[config.mk]
export PLATFORM = asap7
export DESIGN_NAME = nova_mm_arb_flat
export DESIGN_NICKNAME = d
export VERILOG_FILES = /design/src/rtl/nova_mm_arb_if.sv /design/src/rtl/nova_mm_arb.sv /design/src/flat_wrapper.sv
export SDC_FILE = /design/constraint.sdc
export NUM_CORES = 1
export LEC_CHECK = 0
export BUFFER_PORTS_ARGS = -buffer_cell BUFx2_ASAP7_75t_R
export CORE_MARGIN = 1
export CORE_UTILIZATION = 55
export CORNER = BC
export DETAILED_ROUTE_END_ITERATION = 10
export HOLD_SLACK_MARGIN = 8.0
export PLACE_DENSITY = 0.95
export SYNTH_ARGS = -nofsm -noshare
export SYNTH_HDL_FRONTEND = slang
export SYNTH_SLANG_ARGS = --single-unit
[constraint.sdc]
# times in ps, capacitances in fF
create_clock -name pclk -period 305 [get_ports pclk]
set_input_delay 61 -clock pclk [delete_from_list [all_inputs] [get_ports pclk]]
set_output_delay 61 -clock pclk [all_outputs]
set_load 10 [all_outputs]
[src/rtl/nova_mm_arb_if.sv]
// Bus bundle for nova_mm_arb: CPU and data-channel request ports plus the RAM port.
// The slave modport is the arbiter's view; master is the requester/RAM side.
interface nova_mm_arb_if;
  logic        cpu_req;
  logic        cpu_we;
  logic [0:15] cpu_adr;
  logic [0:15] cpu_din;
  logic        cpu_ack;
  logic [0:15] cpu_rdata;
  logic        dch_req;
  logic        dch_we;
  logic [0:15] dch_adr;
  logic [0:15] dch_din;
  logic        dch_ack;
  logic [0:15] dch_rdata;
  logic [0:15] mm_adr;
  logic        mm_we;
  logic [0:15] mm_din;
  logic [0:15] mm_dout;

  modport slave (
    input  cpu_req, cpu_we, cpu_adr, cpu_din,
    input  dch_req, dch_we, dch_adr, dch_din,
    input  mm_dout,
    output cpu_ack, cpu_rdata, dch_ack, dch_rdata,
    output mm_adr, mm_we, mm_din
  );

  modport master (
    output cpu_req, cpu_we, cpu_adr, cpu_din,
    output dch_req, dch_we, dch_adr, dch_din,
    output mm_dout,
    input  cpu_ack, cpu_rdata, dch_ack, dch_rdata,
    input  mm_adr, mm_we, mm_din
  );
endinterface

[src/rtl/nova_mm_arb.sv]
// Two-requester (CPU, data channel) arbiter for the main RAM port, IDLE->GNT->ACK per access.
// Define NOVA_MM_ARB_FAIR_EN to cap consecutive DCH grants at DCH_BURST while the CPU waits.
module nova_mm_arb #(
  parameter int DCH_BURST = 4
) (
  input logic          pclk,
  input logic          prst_n,
  nova_mm_arb_if.slave bus
);

  localparam logic [1:0] ST_IDLE = 2'd0;
  localparam logic [1:0] ST_GNT  = 2'd1;
  localparam logic [1:0] ST_ACK  = 2'd2;

  if ((DCH_BURST < 1) || (DCH_BURST > 15)) begin : g_bad_burst
    $error("nova_mm_arb: DCH_BURST must be 1..15");
  end

  logic [1:0]  state_r;
  logic        dch_sel_r;
  logic [0:15] mm_adr_r;
  logic [0:15] mm_din_r;
  logic        mm_we_r;
  logic        cpu_ack_r;
  logic        dch_ack_r;
  logic [0:15] cpu_rdata_r;
  logic [0:15] dch_rdata_r;

  logic        any_req_s;
  logic        pick_dch_s;
  logic        sel_we_s;
  logic [0:15] sel_adr_s;
  logic [0:15] sel_din_s;

`ifdef NOVA_MM_ARB_FAIR_EN
  localparam logic [3:0] BURST_LIM = 4'(DCH_BURST);
  logic [3:0] fair_cnt_r;
`endif

  // Winner selection and request mux for the IDLE sample
  always_comb begin
    any_req_s  = bus.cpu_req | bus.dch_req;
    pick_dch_s = 1'b0;
    if (bus.dch_req) begin
`ifdef NOVA_MM_ARB_FAIR_EN
      if (bus.cpu_req && (fair_cnt_r == BURST_LIM)) begin
        pick_dch_s = 1'b0;
      end else begin
        pick_dch_s = 1'b1;
      end
`else
      pick_dch_s = 1'b1;
`endif
    end else begin
      pick_dch_s = 1'b0;
    end
    if (pick_dch_s) begin
      sel_we_s  = bus.dch_we;
      sel_adr_s = bus.dch_adr;
      sel_din_s = bus.dch_din;
    end else begin
      sel_we_s  = bus.cpu_we;
      sel_adr_s = bus.cpu_adr;
      sel_din_s = bus.cpu_din;
    end
  end

  // Access sequencer; the RAM port registers double as the latched request
  always_ff @(posedge pclk or negedge prst_n) begin
    if (!prst_n) begin
      state_r     <= ST_IDLE;
      dch_sel_r   <= 1'b0;
      mm_adr_r    <= 16'h0000;
      mm_din_r    <= 16'h0000;
      mm_we_r     <= 1'b0;
      cpu_ack_r   <= 1'b0;
      dch_ack_r   <= 1'b0;
      cpu_rdata_r <= 16'h0000;
      dch_rdata_r <= 16'h0000;
    end else begin
      case (state_r)
        ST_IDLE: begin
          if (any_req_s) begin
            state_r   <= ST_GNT;
            dch_sel_r <= pick_dch_s;
            mm_adr_r  <= sel_adr_s;
            mm_din_r  <= sel_din_s;
            mm_we_r   <= sel_we_s;
          end
        end
        ST_GNT: begin
          if (!mm_we_r) begin
            if (dch_sel_r) begin
              dch_rdata_r <= bus.mm_dout;
            end else begin
              cpu_rdata_r <= bus.mm_dout;
            end
          end
          cpu_ack_r <= ~dch_sel_r;
          dch_ack_r <= dch_sel_r;
          mm_adr_r  <= 16'h0000;
          mm_din_r  <= 16'h0000;
          mm_we_r   <= 1'b0;
          state_r   <= ST_ACK;
        end
        ST_ACK: begin
          cpu_ack_r <= 1'b0;
          dch_ack_r <= 1'b0;
          state_r   <= ST_IDLE;
        end
        default: begin
          cpu_ack_r <= 1'b0;
          dch_ack_r <= 1'b0;
          mm_adr_r  <= 16'h0000;
          mm_din_r  <= 16'h0000;
          mm_we_r   <= 1'b0;
          state_r   <= ST_IDLE;
        end
      endcase
    end
  end

`ifdef NOVA_MM_ARB_FAIR_EN
  // Consecutive-DCH-grant counter; only meaningful while the CPU is waiting
  always_ff @(posedge pclk or negedge prst_n) begin
    if (!prst_n) begin
      fair_cnt_r <= 4'd0;
    end else if (state_r == ST_IDLE) begin
      if (!bus.cpu_req) begin
        fair_cnt_r <= 4'd0;
      end else if (pick_dch_s) begin
        fair_cnt_r <= fair_cnt_r + 4'd1;
      end else begin
        fair_cnt_r <= 4'd0;
      end
    end else begin
      fair_cnt_r <= fair_cnt_r;
    end
  end
`endif

  assign bus.mm_adr    = mm_adr_r;
  assign bus.mm_din    = mm_din_r;
  assign bus.mm_we     = mm_we_r;
  assign bus.cpu_ack   = cpu_ack_r;
  assign bus.dch_ack   = dch_ack_r;
  assign bus.cpu_rdata = cpu_rdata_r;
  assign bus.dch_rdata = dch_rdata_r;

endmodule

[src/flat_wrapper.sv]
// flat-port wrapper written by rule: the top's interface ports become plain ports
module nova_mm_arb_flat 
#(
  parameter int DCH_BURST = 4
)
  (pclk, prst_n, bus_cpu_req, bus_cpu_we, bus_cpu_adr, bus_cpu_din, bus_dch_req, bus_dch_we, bus_dch_adr, bus_dch_din, bus_mm_dout, bus_cpu_ack, bus_cpu_rdata, bus_dch_ack, bus_dch_rdata, bus_mm_adr, bus_mm_we, bus_mm_din);
  nova_mm_arb_if bus_i ();
  input logic pclk;
  input logic prst_n;
  input wire logic [$bits(bus_i.cpu_req)-1:0] bus_cpu_req;
  input wire logic [$bits(bus_i.cpu_we)-1:0] bus_cpu_we;
  input wire logic [$bits(bus_i.cpu_adr)-1:0] bus_cpu_adr;
  input wire logic [$bits(bus_i.cpu_din)-1:0] bus_cpu_din;
  input wire logic [$bits(bus_i.dch_req)-1:0] bus_dch_req;
  input wire logic [$bits(bus_i.dch_we)-1:0] bus_dch_we;
  input wire logic [$bits(bus_i.dch_adr)-1:0] bus_dch_adr;
  input wire logic [$bits(bus_i.dch_din)-1:0] bus_dch_din;
  input wire logic [$bits(bus_i.mm_dout)-1:0] bus_mm_dout;
  output wire logic [$bits(bus_i.cpu_ack)-1:0] bus_cpu_ack;
  output wire logic [$bits(bus_i.cpu_rdata)-1:0] bus_cpu_rdata;
  output wire logic [$bits(bus_i.dch_ack)-1:0] bus_dch_ack;
  output wire logic [$bits(bus_i.dch_rdata)-1:0] bus_dch_rdata;
  output wire logic [$bits(bus_i.mm_adr)-1:0] bus_mm_adr;
  output wire logic [$bits(bus_i.mm_we)-1:0] bus_mm_we;
  output wire logic [$bits(bus_i.mm_din)-1:0] bus_mm_din;
  assign bus_i.cpu_req = bus_cpu_req;
  assign bus_i.cpu_we = bus_cpu_we;
  assign bus_i.cpu_adr = bus_cpu_adr;
  assign bus_i.cpu_din = bus_cpu_din;
  assign bus_i.dch_req = bus_dch_req;
  assign bus_i.dch_we = bus_dch_we;
  assign bus_i.dch_adr = bus_dch_adr;
  assign bus_i.dch_din = bus_dch_din;
  assign bus_i.mm_dout = bus_mm_dout;
  assign bus_cpu_ack = bus_i.cpu_ack;
  assign bus_cpu_rdata = bus_i.cpu_rdata;
  assign bus_dch_ack = bus_i.dch_ack;
  assign bus_dch_rdata = bus_i.dch_rdata;
  assign bus_mm_adr = bus_i.mm_adr;
  assign bus_mm_we = bus_i.mm_we;
  assign bus_mm_din = bus_i.mm_din;
  nova_mm_arb #(.DCH_BURST(DCH_BURST)) u_core (.pclk(pclk), .prst_n(prst_n), .bus(bus_i));
endmodule
Word-level counts from Yosys, hierarchy flattened
Cells that the tools add are included.
{"block": "totals", "ff_bits": 70, "input_bits": 86, "output_inout_bits": 67, "word_cells": 35}
{"block": "op_classes", "n_eq_ne": 3, "mux": 14, "bitwise": 4, "reduce_logical": 5}
{"cell": "$mux W16", "count": 4}
{"cell": "$pmux W16 S2", "count": 2}
{"cell": "$pmux W1 S2", "count": 3}
{"cell": "$reduce_and A3 Y1", "count": 2}
{"cell": "$pmux W2 S2", "count": 1}
{"cell": "$reduce_and A2 Y1", "count": 2}
{"cell": "$mux W1", "count": 3}
{"cell": "$not A1 Y1", "count": 3}
{"cell": "$eq A2 B1 Y1 const B", "count": 1}
{"cell": "$eq A2 B2 Y1 const B", "count": 1}
{"cell": "$logic_not A2 Y1", "count": 1}
{"cell": "$mux W2", "count": 1}
{"cell": "$ne A2 B1 Y1 const B", "count": 1}
{"cell": "$or A1 B1 Y1", "count": 1}

Depth between registers and ports, before layout
Gate-level depths: netlist of the first run.
{"block": "logic_depth", "ltp_word": 4, "depth_mapped": 6, "ltp_nobuf": 3}

Worst setup path before layout of the first run
OpenSTA, ideal clock, no wires.
{"block": "synth_path", "kind": "input port to flip-flop", "startpoint": "in bus_dch_req", "endpoint": "reg u_core.mm_din_r (netlist bit u_core.bus.mm_din[1])", "setup_time_ps": 15.5, "arrival_time_ps": 151.5, "path_slack_ps": 137.9, "stages": 6, "path_cell_list": "BUFx6f -> OR2x6 -> AO21x1 -> BUFx6f -> BUFx12f -> OAI22x1"}
{"block": "synth_between", "elab_chain_len": 4, "elab_cells_between_ends": 7, "cone_classes": "1 x eq/ne; 4 x mux; 1 x bitwise; 1 x reduce/logical"}
{"element": "start, declared", "line_no": "flat_wrapper.sv:14", "source": "input wire logic [$bits(bus_i.dch_req)-1:0] bus_dch_req;"}
{"element": "$mux W1", "line_no": "nova_mm_arb.sv:44", "source": "if (bus.dch_req) begin"}
{"element": "$mux W16", "line_no": "nova_mm_arb.sv:57", "source": "if (pick_dch_s) begin"}
{"element": "$mux W16", "line_no": "nova_mm_arb.sv:83", "source": "if (any_req_s) begin"}
{"element": "$pmux W16 S2", "line_no": "nova_mm_arb.sv:81", "source": "case (state_r)"}
{"element": "end signal, assigned", "line_no": "nova_mm_arb.sv:87", "source": "mm_din_r <= sel_din_s;"}
{"element": "end, declared", "line_no": "nova_mm_arb.sv:22", "source": "logic [0:15] mm_din_r;"}
Several ways; a longest one is shown, not always the timed one. The select of a mux whose other input is x is not followed.
A chain may end at the register's enable or synchronous reset.

Final worst setup path of the first run
{"block": "layout_path", "startpoint": "reg u_core.state_r[0]", "endpoint": "reg u_core.mm_din_r (netlist bit u_core.bus.mm_din[2])"}
{"block": "layout_between", "elab_chain_len": 3, "elab_cells_between_ends": 6, "cone_classes": "2 x eq/ne; 1 x mux; 1 x bitwise; 2 x reduce/logical"}
{"element": "start, declared", "line_no": "nova_mm_arb.sv:19", "source": "logic [1:0] state_r;"}
{"element": "start signal, assigned", "line_no": "nova_mm_arb.sv:71", "source": "state_r <= ST_IDLE;"}
{"element": "start signal, assigned", "line_no": "nova_mm_arb.sv:84", "source": "state_r <= ST_GNT;"}
{"element": "start signal, assigned", "line_no": "nova_mm_arb.sv:104", "source": "state_r <= ST_ACK;"}
{"element": "$logic_not A2 Y1 / $eq A2 B2 Y1 (equally long branches)", "line_no": "nova_mm_arb.sv:81"}
{"element": "$ne A2 B1 Y1 (no source line) / $not A1 Y1 (equally long branches)"}
{"element": "$reduce_and A2 Y1 (no source line)"}
Several ways; a longest one is shown, not always the timed one.

==> impl_metrics.csv, run 1 <==
group,metric,value,unit
global_routing,grt_overflow,0,
final_layout,syn2layout_area_growth,29.3,%
logic_synthesis,synth_cell_type_count,25,
timing,setup_viol,0,
route,postRouteAntennaNets,0,
timing,rsz0062_at_grt,"false",
logic_synthesis,synth-main-ff-cell,"DFFASRHQNx1",
global_routing,use_m3,0.189,
global_routing,grt_pass1_vias,3895,
timing,tns,0,ps
setup_path,r2r-start,"u_core.state_r[0]",
place,place_worst_setup_slack,93.6,ps
worst_hold_path,holdPathStages,3,
global_routing,use_m4,0.0520,
floorplan,coreArea,91.9,um^2
timing,fmax,4440,MHz
logic_synthesis,yosysMostFrequentCell,"INVx1",
logic_synthesis,yosysSeqAreaShare,0.503,
timing,fin_skew,3.02,ps
logic_synthesis,synth_largest_area_cell,"DFFASRHQNx1",
global_routing,grtUsageTotal,0.0994,
route,via_per_inst,6.12,
route,wl_per_cell,1.67,um
setup_path,crit_type,"reg -> reg",
route,drt_first_pass_iters,3,
clocking,cts_hold_buf,0,
place,numPortBuffers,152,
logic_synthesis,async_reset_ff_frac,1.00,
logic_synthesis,synth_top_area_share,0.503,
setup_path,r2r_cells,4,
place,gp_congestion,0.562,
timing,min_period_over_period,0.739,
clocking,cts_root_buf,"BUFx2",
timing,relSlewSlack,0.475,
route,routed_wl,1.11,mm
logic_synthesis,avgSynthCellArea,0.140,um^2
run,drv_cap,0,
route,route.vias.total,4053,
timing,min_period,225,ps
pwr,switchingPower,1110,uW
pwr,leakagePower,0.0291,uW
clocking,insertion_delay,44,ps
pwr,ir_worst_vdd,11000,uV
worst_hold_path,min-delay-path-class,"in -> reg",
floorplan,die_w,11.8,um
setup_path,start_kind,"flop",
clocking,clock_sink_count,70,
setup_path,worstPathMaxFanout,33,
pwr,p_sw_frac,0.521,
timing,finalHoldViolCount,0,
global_routing,grt_pass1_wl,1.79,mm
worst_hold_path,hp-start,"bus_mm_dout[0]",
route,drtIter0Drc,108,
floorplan,io_pins,153,
setup_path,required,335,ps
setup_path,r2r_slack,80,ps
timing,fin_ws,79.6,ps
clocking,clk_pin_slew,27,ps
floorplan,die_h,11.8,um
logic_synthesis,synth.area.top_cells,"DFFASRHQNx1 50%, OAI22x1 9.1%, INVx1 8.5%",
logic_synthesis,ys.warnings.count,1,
floorplan,die-area,139,um^2
pwr,powerDensity,31300,mW/mm^2
run_status,status,"completed",
clocking,cts_buffers,9,
final_layout,antenna_cells,0,
clocking,cts_resized,0,
final_layout,drive_gt1_frac,0.367,
route,drc_errors,0,
pwr,seq_power_share,0.304,
clocking,postCtsSetupBuffers,0,
logic_synthesis,synthCells,376,
setup_path,r2r-end,"u_core.bus.mm_din[2]",
logic_synthesis,ys_seq_elements,70,
timing,slew_violations,0,
clocking,clockBufferDepth,2,
final_layout,fin_nets,673,
global_routing,grt_start_max_net_pins,71,
pwr,p_clk_frac,0.116,
pwr,pwr-share-comb,0.580,
clocking,cts_tree,"built",
final_layout,final_core_util,0.742,
final_layout,final_cells,662,
setup_path,worstPathArrival,255,ps
timing,tightestPinTransition,168,ps
pwr,p_int,1020,uW
floorplan,rows,35,
clocking,htree_levels,3,
place,hpwl,897,um
global_routing,grt.busiest_layer,"M2",
setup_path,cp-end-kind,"flop",
logic_synthesis,yosys-top-cells-count,"102 x INVx1, 70 x DFFASRHQNx1, 34 x OA21x2",
place,placed_cells,646,
logic_synthesis,netlist_area,52.7,um^2
floorplan,start_util,0.574,
global_routing,grt_use_m2,0.211,
worst_hold_path,min_to,"u_core.bus.dch_rdata[15]",
layout make-up:
type	instances	area, um^2
multi-input cells	176	18.7
clock buffers	15	1.68
tie cells	70	3.06
clock inverters	1	0.0875
flip-flops and latches	70	26.5
fillers	440	23.7
inverters	104	4.59
well taps	70	2.04
repair buffers	156	11.5
power groups by stage:
stage	Combinational (uW)	Sequential, uW	Clock (uW)
floorplan	1090	624	0
global placement	1220	654	0
detailed placement	1240	658	0
CTS	1240	649	248
global route	1270	658	258
finish	1230	648	247
worst max path at each step:
stage / slack, ps / from / cells past startpoint / endpoint
3_5_place_dp: 94 / u_core.state_r[0] / 4 / u_core.bus.mm_adr[1]
5_1_grt: 78 / u_core.state_r[0] / 4 / u_core.bus.mm_din[3]
2_1_floorplan: 138 / bus_dch_req / 6 / u_core.bus.mm_din[1]
4_1_cts: 92 / u_core.state_r[0] / 4 / u_core.bus.mm_adr[1]
6_report: 80 / u_core.state_r[0] / 4 / u_core.bus.mm_din[2]
3_3_place_gp: 99 / u_core.state_r[0] / 4 / u_core.bus.mm_din[1]
layer usage:
layer  wire, um  vias to the layer above  share of wire
M1            -                     1541              -
M2          339                     2105           0.31
M3          504                      333           0.46
M4          195                       74           0.18
M5           67                        0          0.061
M6            0                        0              0
M7            0                        -              0
metrics by stage:
step	hold slack, ps	area, um^2	power, uW
after floorplan	37.2	55.7	1710
after global placement	38.5	66.4	1880
after detailed placement	38.5	66.4	1900
after CTS	34.7	68.1	2140
after global routing	32.4	68.1	2190
final	34.3	68.1	2130
registers in the layout, summed over array words and instances (netlist names):
| register | count |
|---|---|
| u_core.bus.cpu_ack | 1 |
| u_core.bus.cpu_rdata | 16 |
| u_core.bus.dch_ack | 1 |
| u_core.bus.dch_rdata | 16 |
| u_core.bus.mm_adr | 16 |
| u_core.bus.mm_din | 16 |
| u_core.bus.mm_we | 1 |
| u_core.dch_sel_r | 1 |
| u_core.state_r | 2 |
cells by family (layout without fill, tap and decap cells):
logic type	Yosys count	in the layout	share of synthesized area
flops	70	70	0.503
buf+inv	129	276	0.142
other cells	1	70	0.000830
compound gates	102	102	0.217
simple gates	74	74	0.137
cell usage in the layout (no fill, tap or decap), drive strengths merged:
| cell | n |
|---|---|
| NAND2 | 34 |
| OAI22 | 33 |
| OR2 | 1 |
| DFFASRHQN | 70 |
| AO21 | 33 |
| AND4 | 16 |
| OR4 | 1 |
| AO32 | 1 |
| NOR2 | 1 |
| OA21 | 34 |
| AOI211 | 1 |
| AND3 | 16 |
| AND2 | 4 |
| NAND3 | 1 |
| TIEHI | 70 |
| INV | 105 |
| BUF | 171 |
critical path, stage by stage (launching register included):
cell and delay [ps]:
DFFASRHQNx1 74, INVx3 28, AO21x1 21, BUFx3 37, OAI22x1 23
Power figures use the tool's default switching activity.
==> run 2: changes to the inputs <==
Settings changed: ABC_AREA set to 1, CORE_UTILIZATION 55 to 48, PLACE_DENSITY 0.95 to 0.9.
Clock period 305 ps to 200 ps, I/O delays scaled along.
==> run 2 against run 1 <==
Critical path depth unchanged. Sequential power rose by 56%. Wire length grew 20%. Worst setup slack worse by 64 ps. Final cell count rose by 13%. Largest cell class is now multi-input gates.
==> impl_metrics.csv, run 2 <==
group,metric,value,unit
global_routing,grt_pass1_vias,4489,
place,hpwl,1.03,mm
logic_synthesis,synth_top_area_share,0.424,
setup_path,critPathTopFamily,"simple AND/OR/NAND/NOR gates",
timing,min_period_over_period,0.920,
timing,slew_violations,0,
logic_synthesis,async_reset_ff_frac,1.00,
global_routing,grtUsageTotal,0.0923,
setup_path,crit_type,"reg -> reg",
clocking,htree_levels,3,
worst_hold_path,hp-start,"bus_mm_dout[0]",
floorplan,io_pins,153,
route,drt_first_pass_iters,3,
route,drc_errors,0,
final_layout,mostFrequentLayoutCells,"156 x BUFx2, 87 x INVx1, 84 x OAI21x1",
final_layout,drive_gt1_frac,0.327,
logic_synthesis,avgSynthCellArea,0.140,um^2
floorplan,die-area,180,um^2
timing,relSlewSlack,0.560,
logic_synthesis,ys_seq_elements,70,
route,via_per_inst,6.01,
timing,fin_skew,2.31,ps
logic_synthesis,synthCells,446,
setup_path,startpoint,"u_core.state_r[0]",
logic_synthesis,synth_largest_area_cell,"DFFASRHQNx1",
floorplan,start_util,0.485,
logic_synthesis,ys.warnings.count,1,
place,gp_congestion,0.558,
final_layout,antenna_cells,0,
worst_hold_path,min-delay-path-class,"in -> reg",
clocking,clk_pin_slew,17,ps
route,drtIter0Drc,80,
logic_synthesis,synth-main-ff-cell,"DFFASRHQNx1",
global_routing,grt_start_max_net_pins,52,
route,postRouteAntennaNets,0,
route,routed_wl,1.32,mm
setup_path,start_kind,"flop",
timing,finalHoldViolCount,0,
setup_path,r2r-start,"u_core.state_r[0]",
setup_path,path_cells,"INVx4, NAND3x2, NOR3x1, NOR2x1",
pwr,leakagePower,0.0365,uW
global_routing,grt_overflow,0,
logic_synthesis,synth_cell_type_count,23,
run,drv_cap,0,
clocking,cts_buffers,9,
clocking,clockBufferDepth,2,
clocking,insertion_delay,45,ps
setup_path,cp-end-kind,"flop",
setup_path,slowest_stage,"DFFASRHQNx1",
floorplan,die_w,13.4,um
logic_synthesis,synth.area.top_cells,"DFFASRHQNx1 42%, OAI21x1 16%, NAND2x1 7.8%",
pwr,ir_worst_vdd,14300,uV
final_layout,final_core_util,0.615,
logic_synthesis,yosysSeqAreaShare,0.424,
place,placed_cell_area,77.6,um^2
timing,fmax,5440,MHz
final_layout,fin_area,79.4,um^2
setup_path,worstPathMaxFanout,16,
route,route.vias.total,4496,
final_layout,final_cells,748,
logic_synthesis,netlist_area,62.6,um^2
clocking,cts_tree,"built",
timing,tns,0,ps
final_layout,final_common_cell,"BUFx2",
clocking,cts_root_buf,"BUFx4",
clocking,clock_sink_count,70,
logic_synthesis,yosysMostFrequentCell,"INVx1",
logic_synthesis,yosys-top-cells-count,"87 x INVx1, 84 x OAI21x1, 70 x DFFASRHQNx1",
clocking,cts_resized,0,
timing,min_period,184,ps
setup_path,critPathMaxStageDelay,71,ps
floorplan,die_h,13.4,um
final_layout,fin_nets,747,
timing,setup_viol,0,
timing,tightestPinTransition,141,ps
timing,rsz0062_at_grt,"false",
final_layout,syn2layout_area_growth,26.8,%
setup_path,worst-path-buf-inv,1,
setup_path,required,232,ps
clocking,cts_hold_buf,1,
run_status,status,"completed",
floorplan,rows,42,
pwr,powerDensity,48100,mW/mm^2
place,numPortBuffers,152,
clocking,postCtsSetupBuffers,0,
place,placed_cells,732,
global_routing,grt_pass1_wl,2.13,mm
route,wl_per_cell,1.77,um
setup_path,worstPathArrival,216,ps
floorplan,coreArea,129,um^2
-- run 2: routing by layer --
metal | GRT usage | vias up | wire length [um]
M7 | 0 | - | 0
M6 | 0 | 0 | 0
M5 | 0.0318 | 0 | 53
M4 | 0.0462 | 73 | 172
M3 | 0.182 | 304 | 637
M2 | 0.195 | 2392 | 458
M1 | - | 1727 | -
-- run 2: cells by family (layout without fill, tap and decap cells) --
kind of cell           count (synthesis)  in the layout  share of synthesized area
and+or+nand+nor                      154            154                      0.280
buffers and inverters                119            268                      0.107
AOI/OAI and AO/OA                    102            102                      0.189
DFF                                   70             70                      0.424
other                                  1             70                   0.000698
-- run 2: path summary, 6_finish.rpt --
| kind | endpoint | cells after the start | slack [ps] |
|---|---|---|---|
| max reg2reg | u_core.bus.cpu_rdata[13] | 4 | 16 |
| min in group asynchronous | u_core.bus.cpu_rdata[9] | 2 | 13 |
| min | u_core.bus.cpu_rdata[15] | 3 | 11 |
| max in group asynchronous | u_core.bus.mm_adr[15] | 3 | 127 |
| min reg2reg | u_core.bus.mm_din[2] | 1 | 39 |
| max | u_core.bus.cpu_rdata[13] | 4 | 16 |
-- run 2: worst reg2reg max path: stages (launching register included) --
cell	delay [ps]
DFFASRHQNx1	71
INVx4	17
NAND3x2	44
NOR3x1	28
NOR2x1	11
-- run 2: through the flow --
step	hold slack [ps]	worst slack, ps	power [uW]
detailed placement	38.3	16.1	3460
global placement	38.1	20.5	3430
CTS	9.61	16.6	3840
floorplan	23.1	20.8	3070
global route	9.28	6.73	3930
finish	11.0	16.1	3820
-- run 2: final cells by class --
class	instances	area (um^2)
inverter	91	4.10
fill	612	49.8
tie	70	3.06
multi-input combinational	256	29.4
clock buffer	14	1.71
tap	84	2.45
sequential	70	26.5
timing repair buffer	163	12.2
-- run 2: report_power, final --
part           leakage, uW  internal, uW  total [uW]  switching (uW)
Clock              0.00138           209         381             172
Combinational       0.0272           603        2430            1830
Sequential         0.00794           871        1010             138
==> run 3: changes to the inputs <==
Settings changed: BUFFER_PORTS_ARGS -buffer_cell BUFx2_ASAP7_75t_R to -buffer_cell BUFx4_ASAP7_75t_R.
==> run 3 against run 2 <==
Sequential cell count is the same. Clock power grew 16%. Register-to-register slack about the same. Wire length is 0.61% lower. Critical path depth unchanged. Final area is 6.4% higher.
==> impl_metrics.csv, run 3 (synthesized netlist as in run 2, its figures left out) <==
group,metric,value,unit
route,wl_per_cell,1.75,um
timing,hold-worst-slack,4.63,ps
timing,finalHoldViolCount,0,
timing,min_period,185,ps
final_layout,fill_cells,651,
pwr,powerDensity,48400,mW/mm^2
global_routing,grtUsageTotal,0.0925,
worst_hold_path,min-delay-path-class,"in -> async",
place,hpwl,1.03,mm
route,drt_first_pass_iters,2,
place,numPortBuffers,152,
floorplan,rows,42,
timing,tns,0,ps
setup_path,required,232,ps
floorplan,die_w,13.4,um
clocking,cts_buffers,9,
clocking,cts_hold_buf,0,
run,drv_cap,0,
final_layout,drive_gt1_frac,0.332,
final_layout,mostFrequentLayoutCells,"161 x BUFx4, 87 x INVx1, 84 x OAI21x1",
clocking,insertion_delay,45,ps
clocking,cts_root_buf,"BUFx4",
route,via_per_inst,5.93,
setup_path,crit_type,"reg -> reg",
timing,rsz0062_at_grt,"false",
floorplan,die_h,13.4,um
pwr,leakagePower,0.0420,uW
floorplan,start_util,0.485,
final_layout,antenna_cells,0,
setup_path,worstPathMaxFanout,16,
final_layout,multiInputGateArea,29.4,um^2
floorplan,io_pins,153,
global_routing,grt_overflow,0,
setup_path,cp-end-kind,"flop",
final_layout,seq_area,26.5,um^2
clocking,clock_sink_count,70,
floorplan,die-area,180,um^2
timing,slew_violations,0,
clocking,clockBufferDepth,2,
timing,min_period_over_period,0.925,
global_routing,grt_start_max_net_pins,71,
route,routed_wl,1.31,mm
setup_path,worstPathArrival,217,ps
setup_path,r2r_slack,15,ps
clocking,clk_pin_slew,16,ps
global_routing,grt_pass1_wl,2.13,mm
route,postRouteAntennaNets,0,
final_layout,final_common_cell,"BUFx4",
timing,relSlewSlack,0.335,
timing,fmax,5400,MHz
floorplan,coreArea,129,um^2
timing,tightestPinTransition,213,ps
route,drc_errors,0,
run_status,status,"completed",
setup_path,start_kind,"flop",
global_routing,grt_pass1_vias,4473,
route,drtIter0Drc,96,
clocking,cts_tree,"built",
route,route.vias.total,4465,
timing,setup_viol,0,
pwr,ir_worst_vdd,14900,uV
final_layout,fin_nets,750,
place,gp_congestion,0.550,
clocking,htree_levels,3,
final_layout,syn2layout_area_growth,34.9,%
timing,fin_skew,1.82,ps
==> run 3: metrics by stage <==
stage          instances  total power (uW)  utilization  cell area (um^2)  worst slack [ps]
2_1_floorplan        515              3070            -              65.6              20.8
3_3_place_gp         729              3600        0.632              81.7              20.6
3_5_place_dp         729              3630        0.632              81.7              18.7
4_1_cts              745              4070        0.648              83.8              3.94
5_1_grt              753              4210        0.654              84.5              10.2
6_report             753              4090        0.654              84.5              14.9
==> run 3: critical path: stages, from the launching register on <==
cell,delay (ps)
DFFASRHQNx1,71
INVx4,16
NAND3x2,42
NOR3x1,21
NOR2x1,10
==> run 3: worst paths after layout <==
kind,from,end,depth (start not counted)
worst max-delay path,u_core.state_r[0],u_core.bus.cpu_rdata[3],4
worst min-delay path,prst_n,u_core.bus.mm_din[1],1
worst max register to register,u_core.state_r[0],u_core.bus.cpu_rdata[3],4
worst min register to register,u_core.bus.mm_din[8],u_core.bus.mm_din[8],1
max in group asynchronous,prst_n,u_core.bus.mm_adr[4],1
min in group pclk,bus_mm_dout[15],u_core.bus.cpu_rdata[0],3
==> run 3: power breakdown <==
group	internal (uW)	switching (uW)	leakage (uW)
Sequential	871	138	0.00794
Clock	261	181	0.00177
Combinational	806	1830	0.0323
==> run 3: per-layer routing <==
layer / vias up / wire [um] / track usage
M7: - / 0 / 0
M6: 0 / 0 / 0
M5: 0 / 64 / 0.0383
M4: 78 / 200 / 0.0524
M3: 332 / 624 / 0.176
M2: 2320 / 424 / 0.192
M1: 1735 / - / -
==> run 3: final cells by class <==
class / instances / area share
inverters: 91 / 0.0487
repair buffers: 166 / 0.199
tie cells: 70 / 0.0362
clock inverters: 1 / 0.000863
clock buffers: 15 / 0.0242
well taps: 84 / 0.0290
flip-flops and latches: 70 / 0.314
multi-input cells: 256 / 0.348
==> run 3: repair_timing <==
item / CTS / global route
setup endpoints to repair: 1 / 1
hold endpoints to repair: 0 / 0
setup buffers: 0 / 8
gates resized for setup: 1 / 0
